Note: the PDK is modified. The flow below ran on IHP SG13G2 with a modified .lib file, in which the cells' delays, pin capacitances and power were randomly rescaled. The results are therefore not those of the original IHP SG13G2. The other PDK files (.lef, .gds, wire RC) are unchanged.

`src/rtl/quiz_pkg.sv`:
```
// Shared types and helpers for the quiz referee: FSM state encoding,
// width helpers and score-to-thermometer conversion.
package quiz_pkg;

  typedef enum logic [1:0] {
    ASK      = 2'd0,
    WAIT_REL = 2'd1,
    DONE     = 2'd2
  } state_e;

  localparam int unsigned SCORE_W  = 4;
  localparam int unsigned THERMO_W = 15;

  localparam int unsigned DEF_NUM_CHOICES   = 4;
  localparam int unsigned DEF_NUM_QUESTIONS = 10;

  // Minimum bit width able to index v distinct values; never returns 0.
  function automatic int unsigned clog2(input int unsigned v);
    int unsigned r;
    r = 0;
    for (int unsigned i = 0; i < 32; i++) begin
      if ((64'(1) << i) < 64'(v)) r = i + 1;
    end
    return (r == 0) ? 1 : r;
  endfunction

  localparam int unsigned CW = clog2(DEF_NUM_CHOICES + 1);
  localparam int unsigned QW = clog2(DEF_NUM_QUESTIONS);

  function automatic logic [THERMO_W-1:0] thermo(input logic [SCORE_W-1:0] score,
                                                 input int unsigned        win);
    logic [THERMO_W-1:0] t;
    t = '0;
    for (int unsigned k = 0; k < THERMO_W; k++) begin
      t[k] = (k < win) && (32'(score) > k);
    end
    return t;
  endfunction

endpackage

```
`src/rtl/quiz_referee_if.sv`:
```
// Button inputs and display/status outputs of the quiz referee.
interface quiz_referee_if
  import quiz_pkg::*;
#(
  parameter int unsigned NUM_PLAYERS   = 2,
  parameter int unsigned NUM_CHOICES   = 4,
  parameter int unsigned NUM_QUESTIONS = 10,
  parameter int unsigned WIN_SCORE     = 5
);
  localparam int unsigned CW_L = clog2(NUM_CHOICES + 1);
  localparam int unsigned QW_L = clog2(NUM_QUESTIONS);

  logic [NUM_PLAYERS*NUM_CHOICES-1:0] in_joy;
  logic [CW_L-1:0]                    in_ans;
  logic                               in_restart;
  logic [QW_L-1:0]                    q_idx;
  logic [NUM_PLAYERS*WIN_SCORE-1:0]   led_score;
  logic [NUM_PLAYERS-1:0]             lock;
  logic [NUM_PLAYERS-1:0]             winner;
  logic                               beep;
  logic                               busy_wait;

  modport master (
    output in_joy, in_ans, in_restart,
    input  q_idx, led_score, lock, winner, beep, busy_wait
  );

  modport slave (
    input  in_joy, in_ans, in_restart,
    output q_idx, led_score, lock, winner, beep, busy_wait
  );

endinterface

```
`src/rtl/quiz_press_arbiter.sv`:
```
// Detects a fresh press after an all-released cycle, masks locked players,
// picks the lowest eligible player and decodes that player's choice.
module quiz_press_arbiter
  import quiz_pkg::*;
#(
  parameter  int unsigned NUM_PLAYERS = 2,
  parameter  int unsigned NUM_CHOICES = 4,
  localparam int unsigned CW_L        = clog2(NUM_CHOICES + 1),
  localparam int unsigned PW_L        = clog2(NUM_PLAYERS)
) (
  input  logic                               clk,
  input  logic                               rst_n,
  input  logic [NUM_PLAYERS*NUM_CHOICES-1:0] joy_i,
  input  logic [NUM_PLAYERS-1:0]             lock_i,
  input  logic                               arm_i,
  output logic                               press_vld_o,
  output logic [PW_L-1:0]                    press_player_o,
  output logic [CW_L-1:0]                    press_choice_o,
  output logic                               press_multi_o
);

  logic                   all_rel_q;
  logic                   found;
  logic [NUM_CHOICES-1:0] grp;
  logic [CW_L-1:0]        ch;
  int unsigned            lows;

  // Reset clears the history so a button held through reset needs a release.
  always_ff @(posedge clk) begin
    if (!rst_n) all_rel_q <= 1'b0;
    else        all_rel_q <= &joy_i;
  end

  // Descending scan so the lowest eligible player index wins.
  always_comb begin
    found          = 1'b0;
    grp            = '1;
    ch             = '0;
    lows           = 0;
    press_player_o = '0;
    press_choice_o = '0;
    press_multi_o  = 1'b0;
    for (int p = NUM_PLAYERS - 1; p >= 0; p--) begin
      grp = joy_i[p*NUM_CHOICES +: NUM_CHOICES];
      if (!lock_i[p] && !(&grp)) begin
        found = 1'b1;
        lows  = 0;
        ch    = '0;
        for (int c = 0; c < NUM_CHOICES; c++) begin
          if (!grp[c]) begin
            lows = lows + 1;
            ch   = CW_L'(c + 1);
          end
        end
        press_player_o = PW_L'(p);
        press_choice_o = ch;
        press_multi_o  = (lows > 1);
      end
    end
    press_vld_o = arm_i && all_rel_q && !(&joy_i) && found;
  end

endmodule

```
`src/rtl/quiz_referee.sv`:
```
// Quiz referee: judges arbitrated presses, keeps scores, lockouts and the
// question index, and declares the winner with a timed beep.
module quiz_referee
  import quiz_pkg::*;
#(
  parameter int unsigned NUM_PLAYERS   = 2,
  parameter int unsigned NUM_CHOICES   = 4,
  parameter int unsigned NUM_QUESTIONS = 10,
  parameter int unsigned WIN_SCORE     = 5,
  parameter int unsigned BEEP_CYCLES   = 1000
) (
  input logic           clk,
  input logic           rst_n,
  quiz_referee_if.slave bus
);

  localparam int unsigned CW_L = clog2(NUM_CHOICES + 1);
  localparam int unsigned QW_L = clog2(NUM_QUESTIONS);
  localparam int unsigned PW_L = clog2(NUM_PLAYERS);
  localparam int unsigned BW_L = clog2(BEEP_CYCLES + 1);
  localparam int unsigned LW_L = NUM_PLAYERS * WIN_SCORE;

  state_e                              state_q, state_d;
  logic [QW_L-1:0]                     q_q, q_d, q_next;
  logic [NUM_PLAYERS-1:0][SCORE_W-1:0] score_q, score_d;
  logic [NUM_PLAYERS-1:0]              lock_q, lock_d, lock_set;
  logic [NUM_PLAYERS-1:0]              winner_q, winner_d;
  logic                                beep_q, beep_d;
  logic [BW_L-1:0]                     cnt_q, cnt_d;
  logic [LW_L-1:0]                     led_q, led_d;
  logic                                busy_q, busy_d;
  logic [THERMO_W-1:0]                 t;

  logic               press_vld, press_multi, hit, win;
  logic [PW_L-1:0]    press_player;
  logic [CW_L-1:0]    press_choice;
  logic [SCORE_W-1:0] inc_score;

  quiz_press_arbiter #(
    .NUM_PLAYERS (NUM_PLAYERS),
    .NUM_CHOICES (NUM_CHOICES)
  ) u_arb (
    .clk            (clk),
    .rst_n          (rst_n),
    .joy_i          (bus.in_joy),
    .lock_i         (lock_q),
    .arm_i          (state_q == ASK),
    .press_vld_o    (press_vld),
    .press_player_o (press_player),
    .press_choice_o (press_choice),
    .press_multi_o  (press_multi)
  );

  // Out-of-range answers never equal a decoded choice, so they always miss.
  assign hit       = press_vld && !press_multi && (press_choice == bus.in_ans);
  assign inc_score = score_q[press_player] + SCORE_W'(1);
  assign win       = hit && (32'(inc_score) == WIN_SCORE);
  assign q_next    = (q_q == QW_L'(NUM_QUESTIONS - 1)) ? '0 : q_q + QW_L'(1);
  assign lock_set  = lock_q | (NUM_PLAYERS'(1) << press_player);

  always_ff @(posedge clk) begin
    if (!rst_n) state_q <= ASK;
    else        state_q <= state_d;
  end

  always_comb begin
    state_d = state_q;
    case (state_q)
      ASK:      if (press_vld) state_d = win ? DONE : WAIT_REL;
      WAIT_REL: if (&bus.in_joy) state_d = ASK;
      DONE:     if (bus.in_restart) state_d = WAIT_REL;
      default:  state_d = ASK;
    endcase
  end

  always_comb begin
    q_d      = q_q;
    score_d  = score_q;
    lock_d   = lock_q;
    winner_d = winner_q;
    beep_d   = beep_q;
    cnt_d    = cnt_q;
    t        = '0;
    led_d    = '0;
    case (state_q)
      ASK: begin
        if (press_vld && hit) begin
          score_d[press_player] = inc_score;
          lock_d                = '0;
          q_d                   = q_next;
          if (win) begin
            winner_d = NUM_PLAYERS'(1) << press_player;
            beep_d   = 1'b1;
            cnt_d    = BW_L'(BEEP_CYCLES - 1);
          end
        end else if (press_vld) begin
          // Everyone locked out skips the question with no score change.
          if (&lock_set) begin
            lock_d = '0;
            q_d    = q_next;
          end else begin
            lock_d = lock_set;
          end
        end
      end
      DONE: begin
        if (bus.in_restart) begin
          score_d  = '0;
          lock_d   = '0;
          q_d      = '0;
          winner_d = '0;
          beep_d   = 1'b0;
          cnt_d    = '0;
        end else if (cnt_q != '0) begin
          cnt_d = cnt_q - BW_L'(1);
        end else begin
          beep_d = 1'b0;
        end
      end
      default: ;
    endcase
    for (int p = 0; p < NUM_PLAYERS; p++) begin
      t = thermo(score_d[p], WIN_SCORE);
      led_d[p*WIN_SCORE +: WIN_SCORE] = t[WIN_SCORE-1:0];
    end
    busy_d = (state_d == WAIT_REL);
  end

  always_ff @(posedge clk) begin
    if (!rst_n) begin
      q_q      <= '0;
      score_q  <= '0;
      lock_q   <= '0;
      winner_q <= '0;
      beep_q   <= 1'b0;
      cnt_q    <= '0;
      led_q    <= '0;
      busy_q   <= 1'b0;
    end else begin
      q_q      <= q_d;
      score_q  <= score_d;
      lock_q   <= lock_d;
      winner_q <= winner_d;
      beep_q   <= beep_d;
      cnt_q    <= cnt_d;
      led_q    <= led_d;
      busy_q   <= busy_d;
    end
  end

  assign bus.q_idx     = q_q;
  assign bus.led_score = led_q;
  assign bus.lock      = lock_q;
  assign bus.winner    = winner_q;
  assign bus.beep      = beep_q;
  assign bus.busy_wait = busy_q;

endmodule
```
`src/flat_wrapper.sv`:
```
// flat-port wrapper written by rule: the top's interface ports become plain ports
module quiz_referee_flat import quiz_pkg::*;
#(
  parameter int unsigned NUM_PLAYERS   = 2,
  parameter int unsigned NUM_CHOICES   = 4,
  parameter int unsigned NUM_QUESTIONS = 10,
  parameter int unsigned WIN_SCORE     = 5,
  parameter int unsigned BEEP_CYCLES   = 1000
)
  (clk, rst_n, bus_in_joy, bus_in_ans, bus_in_restart, bus_q_idx, bus_led_score, bus_lock, bus_winner, bus_beep, bus_busy_wait);
  quiz_referee_if #(.NUM_PLAYERS(NUM_PLAYERS), .NUM_CHOICES(NUM_CHOICES), .NUM_QUESTIONS(NUM_QUESTIONS), .WIN_SCORE(WIN_SCORE)) bus_i ();
  input logic clk;
  input logic rst_n;
  input wire logic [$bits(bus_i.in_joy)-1:0] bus_in_joy;
  input wire logic [$bits(bus_i.in_ans)-1:0] bus_in_ans;
  input wire logic [$bits(bus_i.in_restart)-1:0] bus_in_restart;
  output wire logic [$bits(bus_i.q_idx)-1:0] bus_q_idx;
  output wire logic [$bits(bus_i.led_score)-1:0] bus_led_score;
  output wire logic [$bits(bus_i.lock)-1:0] bus_lock;
  output wire logic [$bits(bus_i.winner)-1:0] bus_winner;
  output wire logic [$bits(bus_i.beep)-1:0] bus_beep;
  output wire logic [$bits(bus_i.busy_wait)-1:0] bus_busy_wait;
  assign bus_i.in_joy = bus_in_joy;
  assign bus_i.in_ans = bus_in_ans;
  assign bus_i.in_restart = bus_in_restart;
  assign bus_q_idx = bus_i.q_idx;
  assign bus_led_score = bus_i.led_score;
  assign bus_lock = bus_i.lock;
  assign bus_winner = bus_i.winner;
  assign bus_beep = bus_i.beep;
  assign bus_busy_wait = bus_i.busy_wait;
  quiz_referee #(.NUM_PLAYERS(NUM_PLAYERS), .NUM_CHOICES(NUM_CHOICES), .NUM_QUESTIONS(NUM_QUESTIONS), .WIN_SCORE(WIN_SCORE), .BEEP_CYCLES(BEEP_CYCLES)) u_core (.clk(clk), .rst_n(rst_n), .bus(bus_i));
endmodule
```
`config.mk`:
```
export PLATFORM = ihp-sg13g2
export DESIGN_NAME = quiz_referee_flat
export DESIGN_NICKNAME = d
export VERILOG_FILES = /design/src/rtl/quiz_pkg.sv /design/src/rtl/quiz_referee_if.sv /design/src/rtl/quiz_press_arbiter.sv /design/src/rtl/quiz_referee.sv /design/src/flat_wrapper.sv
export SDC_FILE = /design/constraint.sdc
export NUM_CORES = 1
export LEC_CHECK = 0
export BUFFER_PORTS_ARGS = -buffer_cell sg13g2_buf_1
export CAP_MARGIN = 20
export CORE_UTILIZATION = 53
export DETAILED_ROUTE_END_ITERATION = 12
export GPL_TIMING_DRIVEN = 0
export LIB_FILES = /design/modified/sg13g2_stdcell_typ_1p20V_25C.lib
export PLACE_DENSITY = 0.85
export SETUP_SLACK_MARGIN = 0.05
export SLEW_MARGIN = 20
export SYNTH_ARGS = -nofsm -noshare
export SYNTH_HDL_FRONTEND = slang
export SYNTH_HIERARCHICAL = 1
export SYNTH_SLANG_ARGS = --single-unit
```
`constraint.sdc`:
```
create_clock -name clk -period 2.7 [get_ports clk]
set_input_delay 0.27 -clock clk [delete_from_list [all_inputs] [get_ports clk]]
set_output_delay 0.27 -clock clk [all_outputs]
set_load 0.01 [all_outputs]
```
`ihp-sg13g2_excerpts/config.mk`:
```
# From ihp-sg13g2/config.mk (excerpt)
# A value set with ?= is a default, which the design's own settings replace.
export DONT_USE_CELLS += \
sg13g2_lgcp_1 \
sg13g2_sighold \
sg13g2_slgcp_1 \
sg13g2_dfrbp_2
export CORE_MARGIN ?= 17.5
export PLACE_DENSITY ?= 0.65
export MIN_ROUTING_LAYER    ?= Metal2
export MAX_ROUTING_LAYER    ?= Metal5
```
`ihp-sg13g2_excerpts/tech.lef`:
```
# From ihp-sg13g2/lef/sg13g2_tech.lef (excerpt)
LAYER Metal1
  TYPE ROUTING ;
  DIRECTION HORIZONTAL ;
  PITCH 0.42 ;
  WIDTH 0.16 ;
END Metal1
LAYER Metal2
  TYPE ROUTING ;
  DIRECTION VERTICAL ;
  PITCH 0.48 ;
  WIDTH 0.20 ;
END Metal2
LAYER Metal3
  TYPE ROUTING ;
  DIRECTION HORIZONTAL ;
  PITCH 0.42 ;
  WIDTH 0.20 ;
END Metal3
LAYER Metal4
  TYPE ROUTING ;
  DIRECTION VERTICAL ;
  PITCH 0.48 ;
  WIDTH 0.20 ;
END Metal4
LAYER Metal5
  TYPE ROUTING ;
  DIRECTION HORIZONTAL ;
  PITCH 0.42 ;
  WIDTH 0.20 ;
END Metal5
# From ihp-sg13g2/lef/sg13g2_stdcell.lef (excerpt)
SITE CoreSite
  CLASS CORE ;
  SIZE 0.48 BY 3.78 ;
END CoreSite
```
`ihp-sg13g2_excerpts/setRC.tcl`:
```
# From ihp-sg13g2/setRC.tcl (excerpt)
# kohm/um and pF/um, for estimates until the routed wires are extracted.
set_layer_rc -layer Metal2 -resistance 2.53519E-03 -capacitance 1.69121E-04
set_layer_rc -layer Metal3 -resistance 1.54329E-03 -capacitance 1.82832E-04
set_layer_rc -layer Metal4 -resistance 6.31424E-04 -capacitance 1.66454E-04
set_layer_rc -layer Metal5 -resistance 6.84051E-04 -capacitance 8.57431E-05
set_wire_rc -signal -resistance 2.07259E-03 -capacitance 1.73072E-04
set_wire_rc -clock -resistance 2.48603E-03 -capacitance 1.44812E-04
```
`ihp-sg13g2_excerpts/modified/cells.lib`:
```
/* Modified .lib (not the original IHP SG13G2 values) */
/* An excerpt, not the whole library; the values are the modified ones that the flow read. It holds,
   for a selection of cell families, the type with the most total area after synthesis (run 1). It
   also covers part of the worst setup path after synthesis (run 1). Delay tables are given for some
   arcs of that path, cut to the rows and columns near its slews and loads. Where several tables fit
   an arc's edges, the slowest sets its delay; tables that set no delay on this path are left out.
   Further tables are examples, with their first few index points only. Other cells, attributes and
   tables are omitted. */
/* /design/modified/sg13g2_stdcell_typ_1p20V_25C.lib (modified) */
library (sg13g2_stdcell_typ_1p20V_25C) {
  delay_model : table_lookup;
  capacitive_load_unit (1,pf);
  leakage_power_unit : "1pW";
  time_unit : "1ns";
  voltage_unit : "1V";
  input_threshold_pct_fall : 50;
  input_threshold_pct_rise : 50;
  nom_voltage : 1.2;
  output_threshold_pct_fall : 50;
  output_threshold_pct_rise : 50;
  slew_lower_threshold_pct_fall : 20;
  slew_lower_threshold_pct_rise : 20;
  slew_upper_threshold_pct_fall : 80;
  slew_upper_threshold_pct_rise : 80;
  power_lut_template (POWER_7x7ds1) {
    variable_1 : input_transition_time;
    variable_2 : total_output_net_capacitance;
  }
  lu_table_template (TIMING_DELAY_7x7ds1) {
    variable_1 : input_net_transition;
    variable_2 : total_output_net_capacitance;
  }
  power_lut_template (passive_POWER_7x1ds1) {
    variable_1 : input_transition_time;
  }
  cell (sg13g2_a21o_1) {
    area : 12.7008;
    pin (X) {
      direction : "output";
      function : "((A1*A2)+B1)";
      timing () {
        related_pin : "A1";
        timing_sense : positive_unate;
        timing_type : combinational;
        when : "!B1";
        cell_fall (TIMING_DELAY_7x7ds1) {
          index_1 ("0.0966, 0.174");
          index_2 ("0.001, 0.0234, 0.039");
          values ( \
            "0.165803, 0.253273, 0.302076", \
            "0.193124, 0.28299, 0.332165" \
          );
        }
      }
    }
    pin (A1) {
      direction : "input";
      capacitance : 0.00298934;
    }
    pin (A2) {
      direction : "input";
      capacitance : 0.00308807;
    }
    pin (B1) {
      direction : "input";
      capacitance : 0.00289479;
    }
  }
  cell (sg13g2_a21oi_1) {
    area : 9.072;
    cell_leakage_power : 95.0159;
    pin (Y) {
      direction : "output";
      function : "!((A1*A2)+B1)";
    }
    pin (A1) {
      direction : "input";
      capacitance : 0.00331531;
    }
    pin (A2) {
      direction : "input";
      capacitance : 0.00335444;
    }
    pin (B1) {
      direction : "input";
      capacitance : 0.00316612;
    }
  }
  cell (sg13g2_and2_1) {
    area : 9.072;
    cell_leakage_power : 155.499;
    pin (X) {
      direction : "output";
      function : "(A*B)";
    }
    pin (A) {
      direction : "input";
      capacitance : 0.00264426;
    }
    pin (B) {
      direction : "input";
      capacitance : 0.00263756;
    }
  }
  cell (sg13g2_and2_2) {
    area : 10.8864;
    pin (X) {
      direction : "output";
      function : "(A*B)";
      timing () {
        related_pin : "B";
        timing_sense : positive_unate;
        timing_type : combinational;
        cell_fall (TIMING_DELAY_7x7ds1) {
          index_1 ("0.174, 0.3294, 0.6408");
          index_2 ("0.001, 0.0468, 0.078");
          values ( \
            "0.190587, 0.281136, 0.328971", \
            "0.24652, 0.34267, 0.390838", \
            "0.325016, 0.433505, 0.482017" \
          );
        }
      }
    }
    pin (A) {
      direction : "input";
      capacitance : 0.00264019;
    }
    pin (B) {
      direction : "input";
      capacitance : 0.00265535;
    }
  }
  cell (sg13g2_buf_2) {
    area : 9.072;
    cell_leakage_power : 234.193;
    pin (X) {
      direction : "output";
      function : "A";
      timing () {
        related_pin : "A";
        timing_sense : positive_unate;
        timing_type : combinational;
        cell_rise (TIMING_DELAY_7x7ds1) {
          index_1 ("0.174, 0.3294");
          index_2 ("0.001, 0.0468, 0.078");
          values ( \
            "0.149521, 0.241845, 0.297451", \
            "0.194046, 0.291741, 0.346441" \
          );
        }
      }
    }
    pin (A) {
      direction : "input";
      capacitance : 0.00330027;
    }
  }
  cell (sg13g2_dfrbpq_1) {
    area : 48.9888;
    cell_leakage_power : 745.353;
    pin (Q) {
      direction : "output";
      function : "IQ";
      timing () {
        related_pin : "CLK";
        timing_sense : non_unate;
        timing_type : rising_edge;
        cell_rise (TIMING_DELAY_7x7ds1) {
          index_1 ("0.0186, 0.0966, 0.174");
          index_2 ("0.001, 0.0234");
          values ( \
            "0.204769, 0.290238", \
            "0.253987, 0.34021", \
            "0.287613, 0.373677" \
          );
        }
      }
    }
    pin (CLK) {
      direction : "input";
      capacitance : 0.00354519;
      internal_power () {
        rise_power (passive_POWER_7x1ds1) {
          index_1 ("0.0186, 0.0966, 0.174");
          values ( \
            "0.0108259, 0.0104473, 0.0104732" \
          );
        }
      }
    }
    pin (D) {
      direction : "input";
      capacitance : 0.00181711;
    }
    pin (RESET_B) {
      direction : "input";
      capacitance : 0.00651092;
    }
    ff (IQ,IQN) {
      clear : "RESET_B'";
      clocked_on : "CLK";
      next_state : "D";
    }
  }
  cell (sg13g2_inv_1) {
    area : 5.4432;
    cell_leakage_power : 96.3949;
    pin (Y) {
      direction : "output";
      function : "!(A)";
      timing () {
        related_pin : "A";
        timing_sense : negative_unate;
        timing_type : combinational;
        cell_rise (TIMING_DELAY_7x7ds1) {
          index_1 ("0.0186, 0.0966, 0.174");
          index_2 ("0.001, 0.0234");
          values ( \
            "0.0240607, 0.0993294", \
            "0.0466051, 0.149033", \
            "0.0578674, 0.188405" \
          );
        }
      }
    }
    pin (A) {
      direction : "input";
      capacitance : 0.00329757;
    }
  }
  cell (sg13g2_mux2_1) {
    area : 18.144;
    cell_leakage_power : 197.071;
    pin (X) {
      direction : "output";
      function : "(!S*A0)+(S*A1)";
      timing () {
        related_pin : "A0";
        timing_sense : positive_unate;
        timing_type : combinational;
        cell_rise (TIMING_DELAY_7x7ds1) {
          index_1 ("0.0186, 0.0966, 0.174");
          index_2 ("0.001, 0.0234, 0.039");
          values ( \
            "0.0987584, 0.187037, 0.242526", \
            "0.143152, 0.231846, 0.287456", \
            "0.173361, 0.263172, 0.31896" \
          );
        }
      }
    }
    pin (A0) {
      direction : "input";
      capacitance : 0.00300299;
    }
    pin (A1) {
      direction : "input";
      capacitance : 0.00311538;
    }
    pin (S) {
      direction : "input";
      capacitance : 0.00545433;
    }
  }
  cell (sg13g2_nand2_1) {
    area : 7.2576;
    cell_leakage_power : 62.5591;
    pin (Y) {
      direction : "output";
      function : "!(A*B)";
      internal_power () {
        related_pin : "B";
        rise_power (POWER_7x7ds1) {
          index_1 ("0.0186, 0.0966, 0.174");
          index_2 ("0.001, 0.0234");
          values ( \
            "0.00141943, 0.00152679", \
            "0.00130842, 0.00142773", \
            "0.00139308, 0.00138286" \
          );
        }
      }
    }
    pin (A) {
      direction : "input";
      capacitance : 0.00395372;
    }
    pin (B) {
      direction : "input";
      capacitance : 0.00408002;
    }
  }
  cell (sg13g2_nand4_1) {
    area : 10.8864;
    pin (Y) {
      direction : "output";
      function : "!(A*B*C*D)";
      timing () {
        related_pin : "C";
        timing_sense : negative_unate;
        timing_type : combinational;
        cell_fall (TIMING_DELAY_7x7ds1) {
          index_1 ("0.0186, 0.0966, 0.174, 0.3294");
          index_2 ("0.001, 0.0234, 0.039");
          values ( \
            "0.131455, 0.426809, 0.630171", \
            "0.174034, 0.476589, 0.680643", \
            "0.203787, 0.519862, 0.725068", \
            "0.247733, 0.597585, 0.809343" \
          );
        }
      }
    }
    pin (A) {
      direction : "input";
      capacitance : 0.00393331;
    }
    pin (B) {
      direction : "input";
      capacitance : 0.00412417;
    }
    pin (C) {
      direction : "input";
      capacitance : 0.00414983;
    }
    pin (D) {
      direction : "input";
      capacitance : 0.0041091;
    }
  }
  cell (sg13g2_nor2_1) {
    area : 7.2576;
    cell_leakage_power : 82.9235;
    pin (Y) {
      direction : "output";
      function : "!(A+B)";
    }
    pin (A) {
      direction : "input";
      capacitance : 0.00437858;
    }
    pin (B) {
      direction : "input";
      capacitance : 0.00420345;
    }
  }
  cell (sg13g2_nor3_2) {
    area : 16.3296;
    pin (Y) {
      direction : "output";
      function : "!(A+B+C)";
      timing () {
        related_pin : "B";
        timing_sense : negative_unate;
        timing_type : combinational;
        cell_rise (TIMING_DELAY_7x7ds1) {
          index_1 ("0.0966, 0.174");
          index_2 ("0.001, 0.0468");
          values ( \
            "0.116017, 0.388034", \
            "0.134946, 0.422077" \
          );
        }
      }
    }
    pin (A) {
      direction : "input";
      capacitance : 0.00829395;
    }
    pin (B) {
      direction : "input";
      capacitance : 0.00828259;
    }
    pin (C) {
      direction : "input";
      capacitance : 0.00802346;
    }
  }
  cell (sg13g2_o21ai_1) {
    area : 9.072;
    cell_leakage_power : 115.242;
    pin (Y) {
      direction : "output";
      function : "!((A1+A2)*B1)";
      timing () {
        related_pin : "A1";
        timing_sense : negative_unate;
        timing_type : combinational;
        cell_fall (TIMING_DELAY_7x7ds1) {
          index_1 ("0.0186, 0.0966, 0.174, 0.3294");
          index_2 ("0.001, 0.0234");
          values ( \
            "0.0838803, 0.255905", \
            "0.132514, 0.319565", \
            "0.162694, 0.373399", \
            "0.201761, 0.460734" \
          );
        }
      }
      internal_power () {
        related_pin : "B1";
        rise_power (POWER_7x7ds1) {
          index_1 ("0.0186, 0.0966, 0.174");
          index_2 ("0.001, 0.0234, 0.039");
          values ( \
            "0.00138091, 0.00179967, 0.00179346", \
            "0.00125586, 0.00160722, 0.00163899", \
            "0.00137676, 0.00148926, 0.00160045" \
          );
        }
      }
    }
    pin (A1) {
      direction : "input";
      capacitance : 0.00330412;
    }
    pin (A2) {
      direction : "input";
      capacitance : 0.00327379;
    }
    pin (B1) {
      direction : "input";
      capacitance : 0.00314544;
    }
  }
  cell (sg13g2_or2_2) {
    area : 10.8864;
    cell_leakage_power : 146.264;
    pin (X) {
      direction : "output";
      function : "(A+B)";
      timing () {
        related_pin : "B";
        timing_sense : positive_unate;
        timing_type : combinational;
        cell_fall (TIMING_DELAY_7x7ds1) {
          index_1 ("0.0186, 0.0966, 0.174");
          index_2 ("0.001, 0.0468");
          values ( \
            "0.151922, 0.256401", \
            "0.197583, 0.302389", \
            "0.234765, 0.341452" \
          );
        }
      }
    }
    pin (A) {
      direction : "input";
      capacitance : 0.00245609;
    }
    pin (B) {
      direction : "input";
      capacitance : 0.00228363;
    }
  }
  cell (sg13g2_tiehi) {
    area : 7.2576;
    cell_leakage_power : 48.1949;
    pin (L_HI) {
      direction : "output";
      function : "1";
    }
  }
  cell (sg13g2_xnor2_1) {
    area : 14.5152;
    cell_leakage_power : 278.517;
    pin (Y) {
      direction : "output";
      function : "!(A^B)";
      timing () {
        related_pin : "A";
        timing_sense : positive_unate;
        timing_type : combinational;
        when : "B";
        cell_rise (TIMING_DELAY_7x7ds1) {
          index_1 ("0.174, 0.3294");
          index_2 ("0.001, 0.0234");
          values ( \
            "0.16639, 0.259588", \
            "0.207133, 0.303276" \
          );
        }
      }
    }
    pin (A) {
      direction : "input";
      capacitance : 0.00646506;
    }
    pin (B) {
      direction : "input";
      capacitance : 0.00585156;
    }
  }
}
```
The following results are with the modified .lib, not the original.
# Word-level counts from Yosys, hierarchy flattened
# Cells that the tools add are included.
# word_totals
regBits	41
inputBits	14
out_inout_bits	20
word_cells	145
# classes
add_sub_neg	9
magnitude_cmp	14
n_eq_ne	13
shifts	1
mux	68
bitwise	1
n_reduce_logical	28
# op_table
op	count
32-bit two-way mux	14
32-bit by 1-bit adder with 32-bit output (second input constant)	6
32-bit by 1-bit > comparator with 1-bit output (second input constant)	2
10-bit two-way mux	4
4-bit two-way mux	8
3-bit two-way mux	8
4-bit AND reduction	6
2-bit two-way mux	10
10-bit case mux with 2 select lines	1
4-bit by 1-bit > comparator with 1-bit output (second input constant)	4
4-bit by 2-bit > comparator with 1-bit output (second input constant)	4
8-bit two-way mux	2
8-bit case mux with 2 select lines	1
1-bit two-way mux	13
1-bit logical AND	10
10-bit nonzero test	1
10-bit by 1-bit subtractor with 10-bit output (second input constant)	1
4-bit by 1-bit adder with 4-bit output (second input constant)	2
8-bit bitwise mux	1
4-bit by 3-bit > comparator with 1-bit output (second input constant)	2
2-bit case mux with 2 select lines	2
4-bit case mux with 2 select lines	1
8-bit AND reduction	1
1-bit logical NOT	6
21 further kinds	24

# Depth between registers and ports, before layout
# Gate-level depths: netlist (run 1).
# depth
ltp_word	24
mapped_depth	12
mapped_depth_nobuf	9

# Cells and area by module
# Netlist (run 1), hierarchy kept.
# by_module_without_submodules
mod	instances	cells_per_inst	area_per_inst_um2	seq_area_each_um2
quiz_referee	1	274	4218.2	1910.6
quiz_press_arbiter	1	39	372.0	49.0

# Worst setup path after synthesis (run 1)
# No wires, ideal clock.
# synth_path
path_type	input -> register
startpoint	input port bus_in_joy[3]
endpoint	register u_core.cnt_q[7]
setup_ns	0.161
t_arrival_ns	2.503
t_required_ns	2.539
path_slack_ns	0.036
cell_stages	11
path_buffers	2
cell_sequence	nand4_1 and2_2 or2_2 o21ai_1 xnor2_1 nand4_1 buf_2 nor3_2 buf_2 o21ai_1 a21o_1
# synth_between
word_cells_on_any_way	28
classes_between	add/sub (1); order compare (1); eq/ne (4); mux (9); reduce/logical (13)
# synth_lines
element	line	text
start: declaration	flat_wrapper.sv:14	input wire logic [$bits(bus_i.in_joy)-1:0] bus_in_joy;
4-bit AND reduction	quiz_press_arbiter.sv:45	if (!lock_i[p] && !(&grp)) begin
1-bit logical NOT	quiz_press_arbiter.sv:45	
1-bit logical AND	quiz_press_arbiter.sv:45	
3-bit two-way mux (*)	quiz_press_arbiter.sv:45	
named net u_core.press_choice[1]	quiz_referee.sv:36	logic [CW_L-1:0] press_choice;
3-bit == test (*)	quiz_referee.sv:55	assign hit = press_vld && !press_multi && (press_choice == bus.in_ans);
1-bit logical AND (*)	quiz_referee.sv:55	
1-bit logical AND, on equally long branches	quiz_referee.sv:57, quiz_referee.sv:87	
2-bit by 1-bit != test with 1-bit output (no source line)	--	
4-bit AND reduction (no source line) (*)	--	
end signal: assignment	quiz_referee.sv:145	cnt_q <= cnt_d;
end: declaration	quiz_referee.sv:29	logic [BW_L-1:0] cnt_q, cnt_d;
# Mark *: on every way through the listed nets, which the timed path passes. The rest lies on a longest branch. The select of a mux whose other input is x is not followed.
# A chain may end at the register's enable or synchronous reset.

# Worst setup path in the final report (run 1)
# layout_path
startpoint	input port bus_in_joy[0]
endpoint	register u_core.led_q[7] (netlist: u_core/bus.led_score[7])
# layout_between
word_cells_on_any_way	44
classes_between	add/sub (4); order compare (4); eq/ne (1); mux (23); reduce/logical (12)
# layout_lines
element	line	text
1-bit two-way mux	quiz_press_arbiter.sv:50	if (!grp[c]) begin
3-bit two-way mux (3 in a row)	quiz_press_arbiter.sv:50	
3-bit two-way mux (*)	quiz_press_arbiter.sv:45	
named net u_core.press_choice[0]	quiz_referee.sv:36	
3-bit == test (*)	quiz_referee.sv:55	
1-bit logical AND (*)	quiz_referee.sv:55	
1-bit logical AND (*)	quiz_referee.sv:87	if (press_vld && hit) begin
8-bit two-way mux (*)	quiz_referee.sv:87	
8-bit case mux with 2 select lines (*)	quiz_referee.sv:85	case (state_q)
4-bit by 2-bit > comparator with 1-bit output (*)	quiz_pkg.sv:35	t[k] = (k < win) && (32'(score) > k);
end signal: assignment	quiz_referee.sv:146	led_q <= led_d;
end: declaration	quiz_referee.sv:30	logic [LW_L-1:0] led_q, led_d;
# Marked as above.

# Cells and area after synthesis (run 1), for the excerpt's cell types
# synth_cell_usage
cell	count	total_area_um2
dfrbpq_1	40	1959.6
o21ai_1	39	353.8
nand2_1	35	254.0
nor2_1	28	203.2
mux2_1	11	199.6
a21oi_1	13	117.9
a21o_1	9	114.3
inv_1	21	114.3
xnor2_1	6	87.1
and2_1	8	72.6
nand4_1	6	65.3
buf_2	7	63.5
or2_2	3	32.7
nor3_2	1	16.3
tiehi	2	14.5
and2_2	1	10.9
other types (20)	83	910.6
total	313	4590.2

# Cell delays on the worst setup path before layout (run 1)
# No wires, ideal clock.
# synth_launch
path_type	input -> register
port_arrival_ns	0.2700
# synth_arcs
cell	arc	edges	input_slew_ns	fanout	load_pF	cell_delay_ns	out_arrival_ns
nand4_1	D to Y	rise to fall	0.0000	2	0.0070	0.2057	0.4757
and2_2	B to X	fall to fall	0.1864	4	0.0125	0.2179	0.6936
or2_2	B to X	fall to fall	0.0538	4	0.0136	0.2013	0.8950
o21ai_1	A1 to Y	fall to rise	0.0660	1	0.0065	0.2231	1.1181
xnor2_1	A to Y	rise to rise	0.1932	2	0.0069	0.1962	1.3143
nand4_1	C to Y	rise to fall	0.1376	1	0.0032	0.2208	1.5352
buf_2	A to X	fall to fall	0.1512	10	0.0462	0.2253	1.7605
nor3_2	B to Y	fall to rise	0.1053	4	0.0135	0.1931	1.9536
buf_2	A to X	rise to rise	0.1794	10	0.0365	0.2228	2.1763
o21ai_1	A1 to Y	rise to fall	0.1106	1	0.0030	0.1550	2.3313
a21o_1	A1 to X	fall to fall	0.1031	1	0.0018	0.1714	2.5027
# synth_path_end
t_arrival_ns	2.5027
t_required_ns	2.5388
path_slack_ns	0.0361

The following results are with the modified .lib, not the original.
==> flow_metrics.tcl, run 1 <==
set metrics [dict create \
    violations "setup timing" \
    crit_path_end_kind "register" \
    p_per_area_mw_per_mm2 181 \
    fanout_violations 0 \
    stdcell_area_mm2 0.00602 \
    insertedDiodeCount 0 \
    holdPathStages 3 \
    status "finished, violations left" \
    num_vias 2804 \
    gr-total-overflow 0 \
    drc_errors 0 \
    metal3_usage_pct 11.7 \
    power_mw 1.09 \
    gp_congestion 0.467 \
    layout_common_cells "74 x buf_1, 40 x tiehi, 39 x o21ai_1" \
    netlist_area_mm2 0.00459 \
    cts_made_buffers 9 \
    finalCritPeriodShare_pct 111 \
    taps 0 \
    ys.flop_type "dfrbpq_1" \
    fin_util_pct 71.6 \
    hold_viol 0 \
    die_w_um 128 \
    firstDrtPassIters 4 \
    wl_metal3_um 4080 \
    fp.dieH_um 128 \
    cts_tree "done" \
    synthCells 313 \
    io_pins 34 \
    grt_max_degree 9 \
    reg2reg_depth 13 \
    drive_gt1_share_pct 17.5 \
    syn_area_per_cell_um2 14.7 \
    min_path_type "in -> reg" \
    min_period_ps 3000 \
    wl_per_cell_um 24.2 \
    use_metal2_pct 23.4 \
    tightest_slew_ps 440 \
    skew_ps 11.2 \
    fp-row-count 24 \
    area_growth_syn_to_layout_pct 31.1 \
    wl_metal2_um 5590 \
    grt_pass1_wl_um 15800 \
    coreArea_mm2 0.00840 \
    postRouteAntennaNets 0 \
    drt_iter0_drc 221 \
    p_leak_nw 181 \
    antenna_found_initial 0 \
    worstPathRequired_ps 2800 \
    placed_cell_area_mm2 0.00520 \
    setup_slack_ps -299 \
    yosys_warnings 5 \
    hold_ws_ps 236 \
    h-tree-depth 3 \
    setup_viol 28 \
    worstSkewPairLatency_ps 320 \
    gr-usage-metal4_pct 0.672 \
    max-cap-violations 0 \
    io_buffer_count 33 \
    path_clk_slew_ps 60 \
    cts_buffer_depth 2 \
    viasPerCell 6.20 \
    arrival_ps 3100 \
    grtUsageTotal_pct 8.56 \
    drv_slew 0 \
    rsz0062_at_grt "true" \
    wl_um 10900 \
    start_kind "input port" \
    maxSlewHeadroom_pct 82.5 \
    ys_seq_elements 40 \
    wl_metal4_um 1180 \
    fmax_mhz 333 \
    critical_path_class "in -> reg" \
    cts_num_sinks 40 \
    dpl.hpwl_um 6760 \
    grt_pass1_vias 2555 \
    die_area_mm2 0.0164 \
    cp_max_fo 8 \
    ys_seq_area_share_pct 42.7 \
    vdd_drop_max_v 0.00134 \
    grt_busiest_layer "Metal2" \
    clockRootBuffer "buf_4" \
    final_common_cell "buf_1" \
    synthDistinctLibCells 36 \
    start_util_pct 54.6 \
    fin_nets 468 \
]
[registers in the layout, summed over array words and instances, names as in the netlist]
register,count
u_core/bus.beep,1
u_core/bus.led_score,10
u_core/bus.lock,2
u_core/bus.q_idx,4
u_core/bus.winner,2
u_core/cnt_q,10
u_core/score_q,8
u_core/state_q,2
u_core/u_arb/all_rel_q,1
[final timing paths]
kind	start	end	slack, ps
worst min-delay path	rst_n	u_core/u_arb/all_rel_q	240
worst max register to register	u_core/bus.lock[0]	u_core/bus.led_score[7]	-250
worst min register to register	u_core/cnt_q[3]	u_core/cnt_q[3]	480
worst max-delay path	bus_in_joy[0]	u_core/bus.led_score[7]	-300
[synthesized netlist by cell type (8+ instances only)]
cell type | n | area, µm²
nor2_1 | 28 | 203
inv_1 | 21 | 114
mux2_1 | 11 | 200
nand2_1 | 35 | 254
dfrbpq_1 | 40 | 1960
a21o_1 | 9 | 114
nor2b_1 | 8 | 72.6
nand3_1 | 12 | 109
and2_1 | 8 | 72.6
a21oi_1 | 13 | 118
o21ai_1 | 39 | 354
nor3_1 | 9 | 81.6
[cell type report]
cell class	instances	area (µm²)
Multi-Input combinational cell	233	2440
Fill cell	396	2390
Sequential cell	40	1970
Timing Repair Buffer	92	913
Tie cell	40	290
Buffer	16	149
Clock buffer	9	131
Inverter	22	131
[worst max-delay path, stage by stage]
cell	delay [ps]
buf_16	70
nand4_1	250
buf_1	170
and2_2	160
buf_8	110
buf_1	100
o21ai_1	240
xnor2_1	250
nand4_1	310
buf_2	200
buf_8	130
nor4_2	260
o21ai_1	290
buf_2	190
o21ai_1	100
[where the power goes]
group          switching, mW  internal (mW)  total, mW
registers          0.0000850          0.780      0.780
clock network          0.152         0.0915      0.244
logic                 0.0473         0.0206     0.0680
[metrics by stage]
stage / cells / setup slack (ps) / TNS [ps]
global route: 452 / -471 / -8550
detailed placement: 397 / -881 / -20970
global placement: 384 / -465 / -10240
floorplan: 351 / 60.9 / 0
finish: 452 / -299 / -3270
CTS: 440 / 35.4 / 0
[cell families after synthesis]
| group | Yosys count | share of synthesized area (%) |
|---|---|---|
| AND/OR/NAND/NOR | 138 | 27.4 |
| AO/OA/AOI/OAI | 76 | 17.0 |
| flip-flops | 40 | 42.7 |
| buffers and inverters | 38 | 5.77 |
| multiplexers | 11 | 4.35 |
| XOR/XNOR | 8 | 2.53 |
| other | 2 | 0.316 |
[routing by layer]
layer | vias up | share of wire (%)
Metal1 | 1370 | -
Metal2 | 1253 | 51
Metal3 | 175 | 37
Metal4 | 6 | 11
Metal5 | - | 0.61
[repair_timing]
item                       CTS  global route
pin swaps                   15            24
hold buffers                 0             0
setup buffers               36            15
gates resized for setup     23            48
setup endpoints to repair   34            38
(Power assumes the default switching activity.)
==> run 2, diff against run 1 <==
- SETUP_SLACK_MARGIN: 0.05 -> unset
The following results are with the modified .lib, not the original.
==> run 2 against run 1 <==
The flow still finishes with violations (setup timing). Sequential power about the same. Worst setup slack improved by 85 ps. Fmax grew 2.9%. Flip-flop and latch count did not move. Global-route usage grew 0.41 points. Register-to-register slack better by 90 ps. Non-clock buffer count increased by 2. First-iteration DRC count rose by 15%. Routed wire length fell by 2.2%. Clock-buffer cell count is the same. Utilization shrank 1.3 points. Highest routed layer unchanged.
==> flow_metrics.tcl, run 2 (synthesis gave the netlist of run 1 again) <==
set metrics [dict create \
    wl_um 10700 \
    drc_errors 0 \
    start_util_pct 54.6 \
    die_area_mm2 0.0164 \
    grt_pass1_vias 2622 \
    taps 0 \
    coreArea_mm2 0.00840 \
    cts_buffer_depth 2 \
    max-cap-violations 0 \
    nFillCells 402 \
    wl_per_cell_um 23.5 \
    gp_congestion 0.469 \
    layout_common_cells "85 x buf_1, 40 x tiehi, 39 x o21ai_1" \
    final_common_cell "buf_1" \
    fin_nets 470 \
    switchingPower_uw 196 \
    cts_num_sinks 40 \
    p_clk_share_pct 22.3 \
    clockRootBuffer "buf_4" \
    start_kind "input port" \
    min_period_ps 2910 \
    tightest_slew_ps 451 \
    hold_viol 0 \
    fanout_violations 0 \
    arrival_ps 3050 \
    io_pins 34 \
    finalCritPeriodShare_pct 108 \
    reg2reg_depth 13 \
    drive_gt1_share_pct 13.9 \
    viasPerCell 6.15 \
    combPwrFrac_pct 5.8 \
    power.internal_uw 888 \
    setup_viol 26 \
    drt_iter0_drc 255 \
    violations "setup timing" \
    cp_max_fo 8 \
    setup_slack_ps -214 \
    p_leak_nw 180 \
    worstPathRequired_ps 2830 \
    worstSkewPairLatency_ps 320 \
    cts_made_buffers 9 \
    sw_frac_of_total_pct 18.1 \
    status "finished, violations left" \
    hold_ws_ps 179 \
    path_clk_slew_ps 60 \
    rsz0062_at_grt "true" \
    holdPathStages 3 \
    drv_slew 0 \
    firstDrtPassIters 5 \
    area_growth_syn_to_layout_pct 28.7 \
    grt_max_degree 9 \
    p_per_area_mw_per_mm2 184 \
    fmax_mhz 343 \
    dpl.hpwl_um 6920 \
    cts_tree "done" \
    insertedDiodeCount 0 \
    ctsHoldBuffers 0 \
    gr-total-overflow 0 \
    critical_path_class "in -> reg" \
    fin_util_pct 70.3 \
    antenna_found_initial 0 \
    fp-row-count 24 \
    grtUsageTotal_pct 8.97 \
    io_buffer_count 33 \
    postRouteAntennaNets 0 \
    p_seq_share_pct 71.9 \
    die_w_um 128 \
    num_vias 2794 \
    min_path_type "in -> reg" \
    crit_path_end_kind "register" \
    skew_ps 6.02 \
    maxSlewHeadroom_pct 82.0 \
    vdd_drop_max_v 0.00181 \
    fp.dieH_um 128 \
    h-tree-depth 3 \
    grt_pass1_wl_um 16300 \
]
-- run 2: changes by cell type in the layout (fill, tap and decap cells not counted) --
cell,previous run,this run
a21oi_1,7,11
a21oi_2,7,3
buf_1,74,85
buf_16,2,0
buf_2,19,11
buf_4,14,16
buf_8,8,7
mux2_1,10,11
mux2_2,1,0
nor2_1,25,26
nor2_2,3,2
nor2b_1,6,7
nor2b_2,2,1
-- run 2: layer usage --
| layer | GRT usage, % | wire, µm | up-vias |
|---|---|---|---|
| Metal1 | - | - | 1375 |
| Metal2 | 24.2 | 5350 | 1202 |
| Metal3 | 11.6 | 3890 | 215 |
| Metal4 | 1.96 | 1430 | 2 |
| Metal5 | 0 | 6 | - |
-- run 2: worst paths after layout --
kind,from,end,slack (ps)
worst max-delay path,bus_in_joy[1],u_core/bus.led_score[5],-210
worst max register to register,u_core/bus.lock[0],u_core/bus.led_score[5],-160
worst min register to register,u_core/bus.winner[0],u_core/bus.winner[0],470
worst min-delay path,rst_n,u_core/u_arb/all_rel_q,180
-- run 2: power by group through the flow --
stage | logic (mW) | clock network (mW) | registers (mW)
2_1_floorplan | 0.0313 | 0 | 0.793
3_3_place_gp | 0.0454 | 0 | 0.793
3_5_place_dp | 0.0492 | 0 | 0.793
4_1_cts | 0.0542 | 0.252 | 0.780
5_1_grt | 0.0696 | 0.272 | 0.778
6_report | 0.0630 | 0.242 | 0.780
-- run 2: critical path: stages --
cell and delay, ps:
buf_4 100, nand4_1 220, and2_2 230, or2_2 220
buf_1 120, o21ai_1 270, xnor2_1 230, and4_1 250
buf_2 120, buf_4 160, a21oi_1 150, o21ai_1 400
buf_1 200, o21ai_1 110
-- run 2: what timing repair did --
item                       CTS  global route
gates cloned                 0             0
setup buffers               36            18
pin swaps                   13            15
resized for setup           23            25
setup endpoints to repair   34            36
-- run 2: final cells by class --
cell class	count	area (µm²)	share of cell area, %
Buffer	16	149	2.52
Clock buffer	9	131	2.21
Inverter	22	131	2.21
Multi-Input combinational cell	233	2410	40.8
Sequential cell	40	1970	33.3
Tie cell	40	290	4.91
Timing Repair Buffer	94	835	14.1
-- run 2: metrics by stage --
| step | cell area, µm² | cells | power, mW | TNS, ps | worst slack (ps) |
|---|---|---|---|---|---|
| after global routing | 5910 | 454 | 1.12 | -7450 | -359 |
| after detailed placement | 5200 | 397 | 0.843 | -23130 | -962 |
| after floorplan | 4870 | 351 | 0.825 | 0 | 36.1 |
| after global placement | 5110 | 384 | 0.839 | -11330 | -495 |
| final | 5910 | 454 | 1.08 | -3010 | -214 |
| after CTS | 5660 | 439 | 1.09 | 0 | 4.48 |
==> run 3, diff against run 2 <==
- BUFFER_PORTS_ARGS: -buffer_cell sg13g2_buf_1 -> -buffer_cell sg13g2_buf_2
The following results are with the modified .lib, not the original.
==> run 3 against run 2 <==
The run still ends with setup timing unresolved. Sequential power about the same. Flip-flop and latch count stayed put. Clock-buffer cell count unchanged. Critical endpoint is now u_core/cnt_q[0]. Largest power group unchanged.
==> flow_metrics.tcl, run 3 (synthesis gave the netlist of run 1 again) <==
set metrics [dict create \
    gp_congestion 0.466 \
    cts_tree "done" \
    sw_frac_of_total_pct 18.7 \
    wl_metal4_um 875 \
    max-cap-violations 0 \
    p_seq_share_pct 71.1 \
    critical-path-top-delay-family "simple AND/OR/NAND/NOR gates" \
    die_w_um 128 \
    worstReg2RegEnd "u_core/cnt_q[0]" \
    min_period_ps 2760 \
    drc_errors 0 \
    critical_path_class "reg -> reg" \
    worstPathCellList "or2_1 -> buf_4 -> inv_2 -> nand2_2 -> nor2_2 -> nor2b_2 -> nand4_1 -> buf_2 -> buf_8 -> nor3_2 -> buf_2 -> buf_8 -> nor2_2 -> a221oi_1" \
    wl_metal2_um 5660 \
    hold_viol 0 \
    power_mw 1.10 \
    rsz0062_at_grt "true" \
    num_vias 2748 \
    nFillCells 411 \
    start_util_pct 54.6 \
    setup_viol 3 \
    fanout_violations 0 \
    area_growth_syn_to_layout_pct 28.9 \
    firstDrtPassIters 4 \
    ctsHoldBuffers 0 \
    io_pins 34 \
    p_per_area_mw_per_mm2 185 \
    antenna_found_initial 0 \
    layout_common_cells "47 x buf_1, 45 x buf_2, 40 x tiehi" \
    wl_metal3_um 3920 \
    die_area_mm2 0.0164 \
    start_kind "register" \
    rrSetupSlack_ps -60 \
    skew_ps 10.2 \
    drv_slew 0 \
    grt_pass1_wl_um 15900 \
    cpMaxStageDelayCell "dfrbpq_2" \
    cts_buffer_depth 2 \
    dpl.hpwl_um 6990 \
    vdd_drop_max_v 0.00171 \
    fmax_mhz 363 \
    h-tree-depth 3 \
    setup_slack_ps -57.1 \
    holdPathStages 3 \
    p_leak_nw 182 \
    hold_ws_ps 187 \
    r2r-start "u_core/state_q[1]" \
    wl_um 10500 \
    path_clk_slew_ps 70 \
    drt_iter0_drc 257 \
    critPathMaxStageDelay_ps 300 \
    arrival_ps 2850 \
    switchingPower_uw 205 \
    highest_layer "Metal5" \
    critPathBufInv 6 \
    grt_pass1_vias 2563 \
    cts_made_buffers 9 \
    final_common_cell "buf_1" \
    worstPathRequired_ps 2790 \
    violations "setup timing" \
    power.internal_uw 891 \
    gr-total-overflow 0 \
    viasPerCell 6.16 \
    crit_path_end_kind "register" \
    fp-row-count 24 \
    cp_max_fo 8 \
    finalCritPeriodShare_pct 102 \
    coreArea_mm2 0.00840 \
    place_ws_ps -874 \
    postRouteAntennaNets 0 \
    fp.dieH_um 128 \
    p_clk_share_pct 22.9 \
    grt_max_degree 9 \
    cts_num_sinks 40 \
    grtUsageTotal_pct 8.75 \
    clockRootBuffer "buf_4" \
    taps 0 \
    drive_gt1_share_pct 20.9 \
    io_buffer_count 33 \
    wl_per_cell_um 23.5 \
    tightest_slew_ps 439 \
    reg2reg_depth 14 \
    maxSlewHeadroom_pct 82.5 \
    min_to "u_core/u_arb/all_rel_q" \
    min_path_type "in -> reg" \
    tns_ps -72.5 \
    insertedDiodeCount 0 \
    status "finished, violations left" \
    fin_nets 462 \
    worstSkewPairLatency_ps 330 \
    combPwrFrac_pct 6.0 \
    hp-start "rst_n" \
]
-- run 3: cell count changes in the layout (fill, tap and decap cells not counted) --
cell and delta:
buf_1 -38, buf_2 +34, buf_4 -3, buf_8 -3
buf_16 +2, a21oi_1 -1, a21oi_2 +1, inv_1 +1
inv_4 -1
-- run 3: layout make-up --
type | instances | area [µm²] | share of cell area, %
buffer | 16 | 149 | 2.51
clock buffer | 9 | 131 | 2.21
inverter | 22 | 125 | 2.12
multi-input combinational | 233 | 2410 | 40.8
sequential | 40 | 1970 | 33.2
tie | 40 | 290 | 4.90
timing repair buffer | 86 | 844 | 14.3
-- run 3: power groups by stage --
| stage | clock (mW) | combinational, mW | sequential [mW] |
|---|---|---|---|
| after floorplan | 0 | 0.0313 | 0.793 |
| after global placement | 0 | 0.0472 | 0.793 |
| after detailed placement | 0 | 0.0512 | 0.793 |
| after CTS | 0.254 | 0.0557 | 0.779 |
| after global routing | 0.282 | 0.0716 | 0.778 |
| final | 0.251 | 0.0660 | 0.779 |
-- run 3: timing repair --
item	4_1_cts	5_1_grt
cloned	0	0
pin swaps	10	20
gates resized for setup	16	27
hold endpoints to repair	0	0
setup endpoints to repair	32	31
setup buffers	36	8
-- run 3: how the worst max path moves through the flow --
stage,startpoint,to,cells after the start
4_1_cts,bus_in_joy[3],u_core/u_arb/all_rel_q,29
6_report,u_core/state_q[1],u_core/cnt_q[0],14
2_1_floorplan,bus_in_joy[3],u_core/cnt_q[7],11
5_1_grt,u_core/state_q[1],u_core/cnt_q[0],14
3_3_place_gp,bus_in_joy[3],u_core/cnt_q[8],12
3_5_place_dp,bus_in_joy[3],u_core/cnt_q[0],14
-- run 3: worst reg2reg max path: cells and delay by family, from the launching register on --
kind	cells	stage delay, ps
DFF	1	300
and+or+nand+nor	7	1130
AOI/OAI and AO/OA	1	270
buffers and inverters	6	830
-- run 3: metrics by stage --
stage	utilization, %	std cells	instance area, µm²
3_3_place_gp	61.5	384	5170
2_1_floorplan	-	351	4870
5_1_grt	70.4	446	5920
6_report	70.4	446	5920
3_5_place_dp	62.6	397	5260
4_1_cts	68.1	442	5720
-- run 3: per-layer routing --
layer	vias up	GRT usage [%]
Metal1	1354	-
Metal2	1239	25.0
Metal3	153	11.5
Metal4	2	0.175
Metal5	-	0
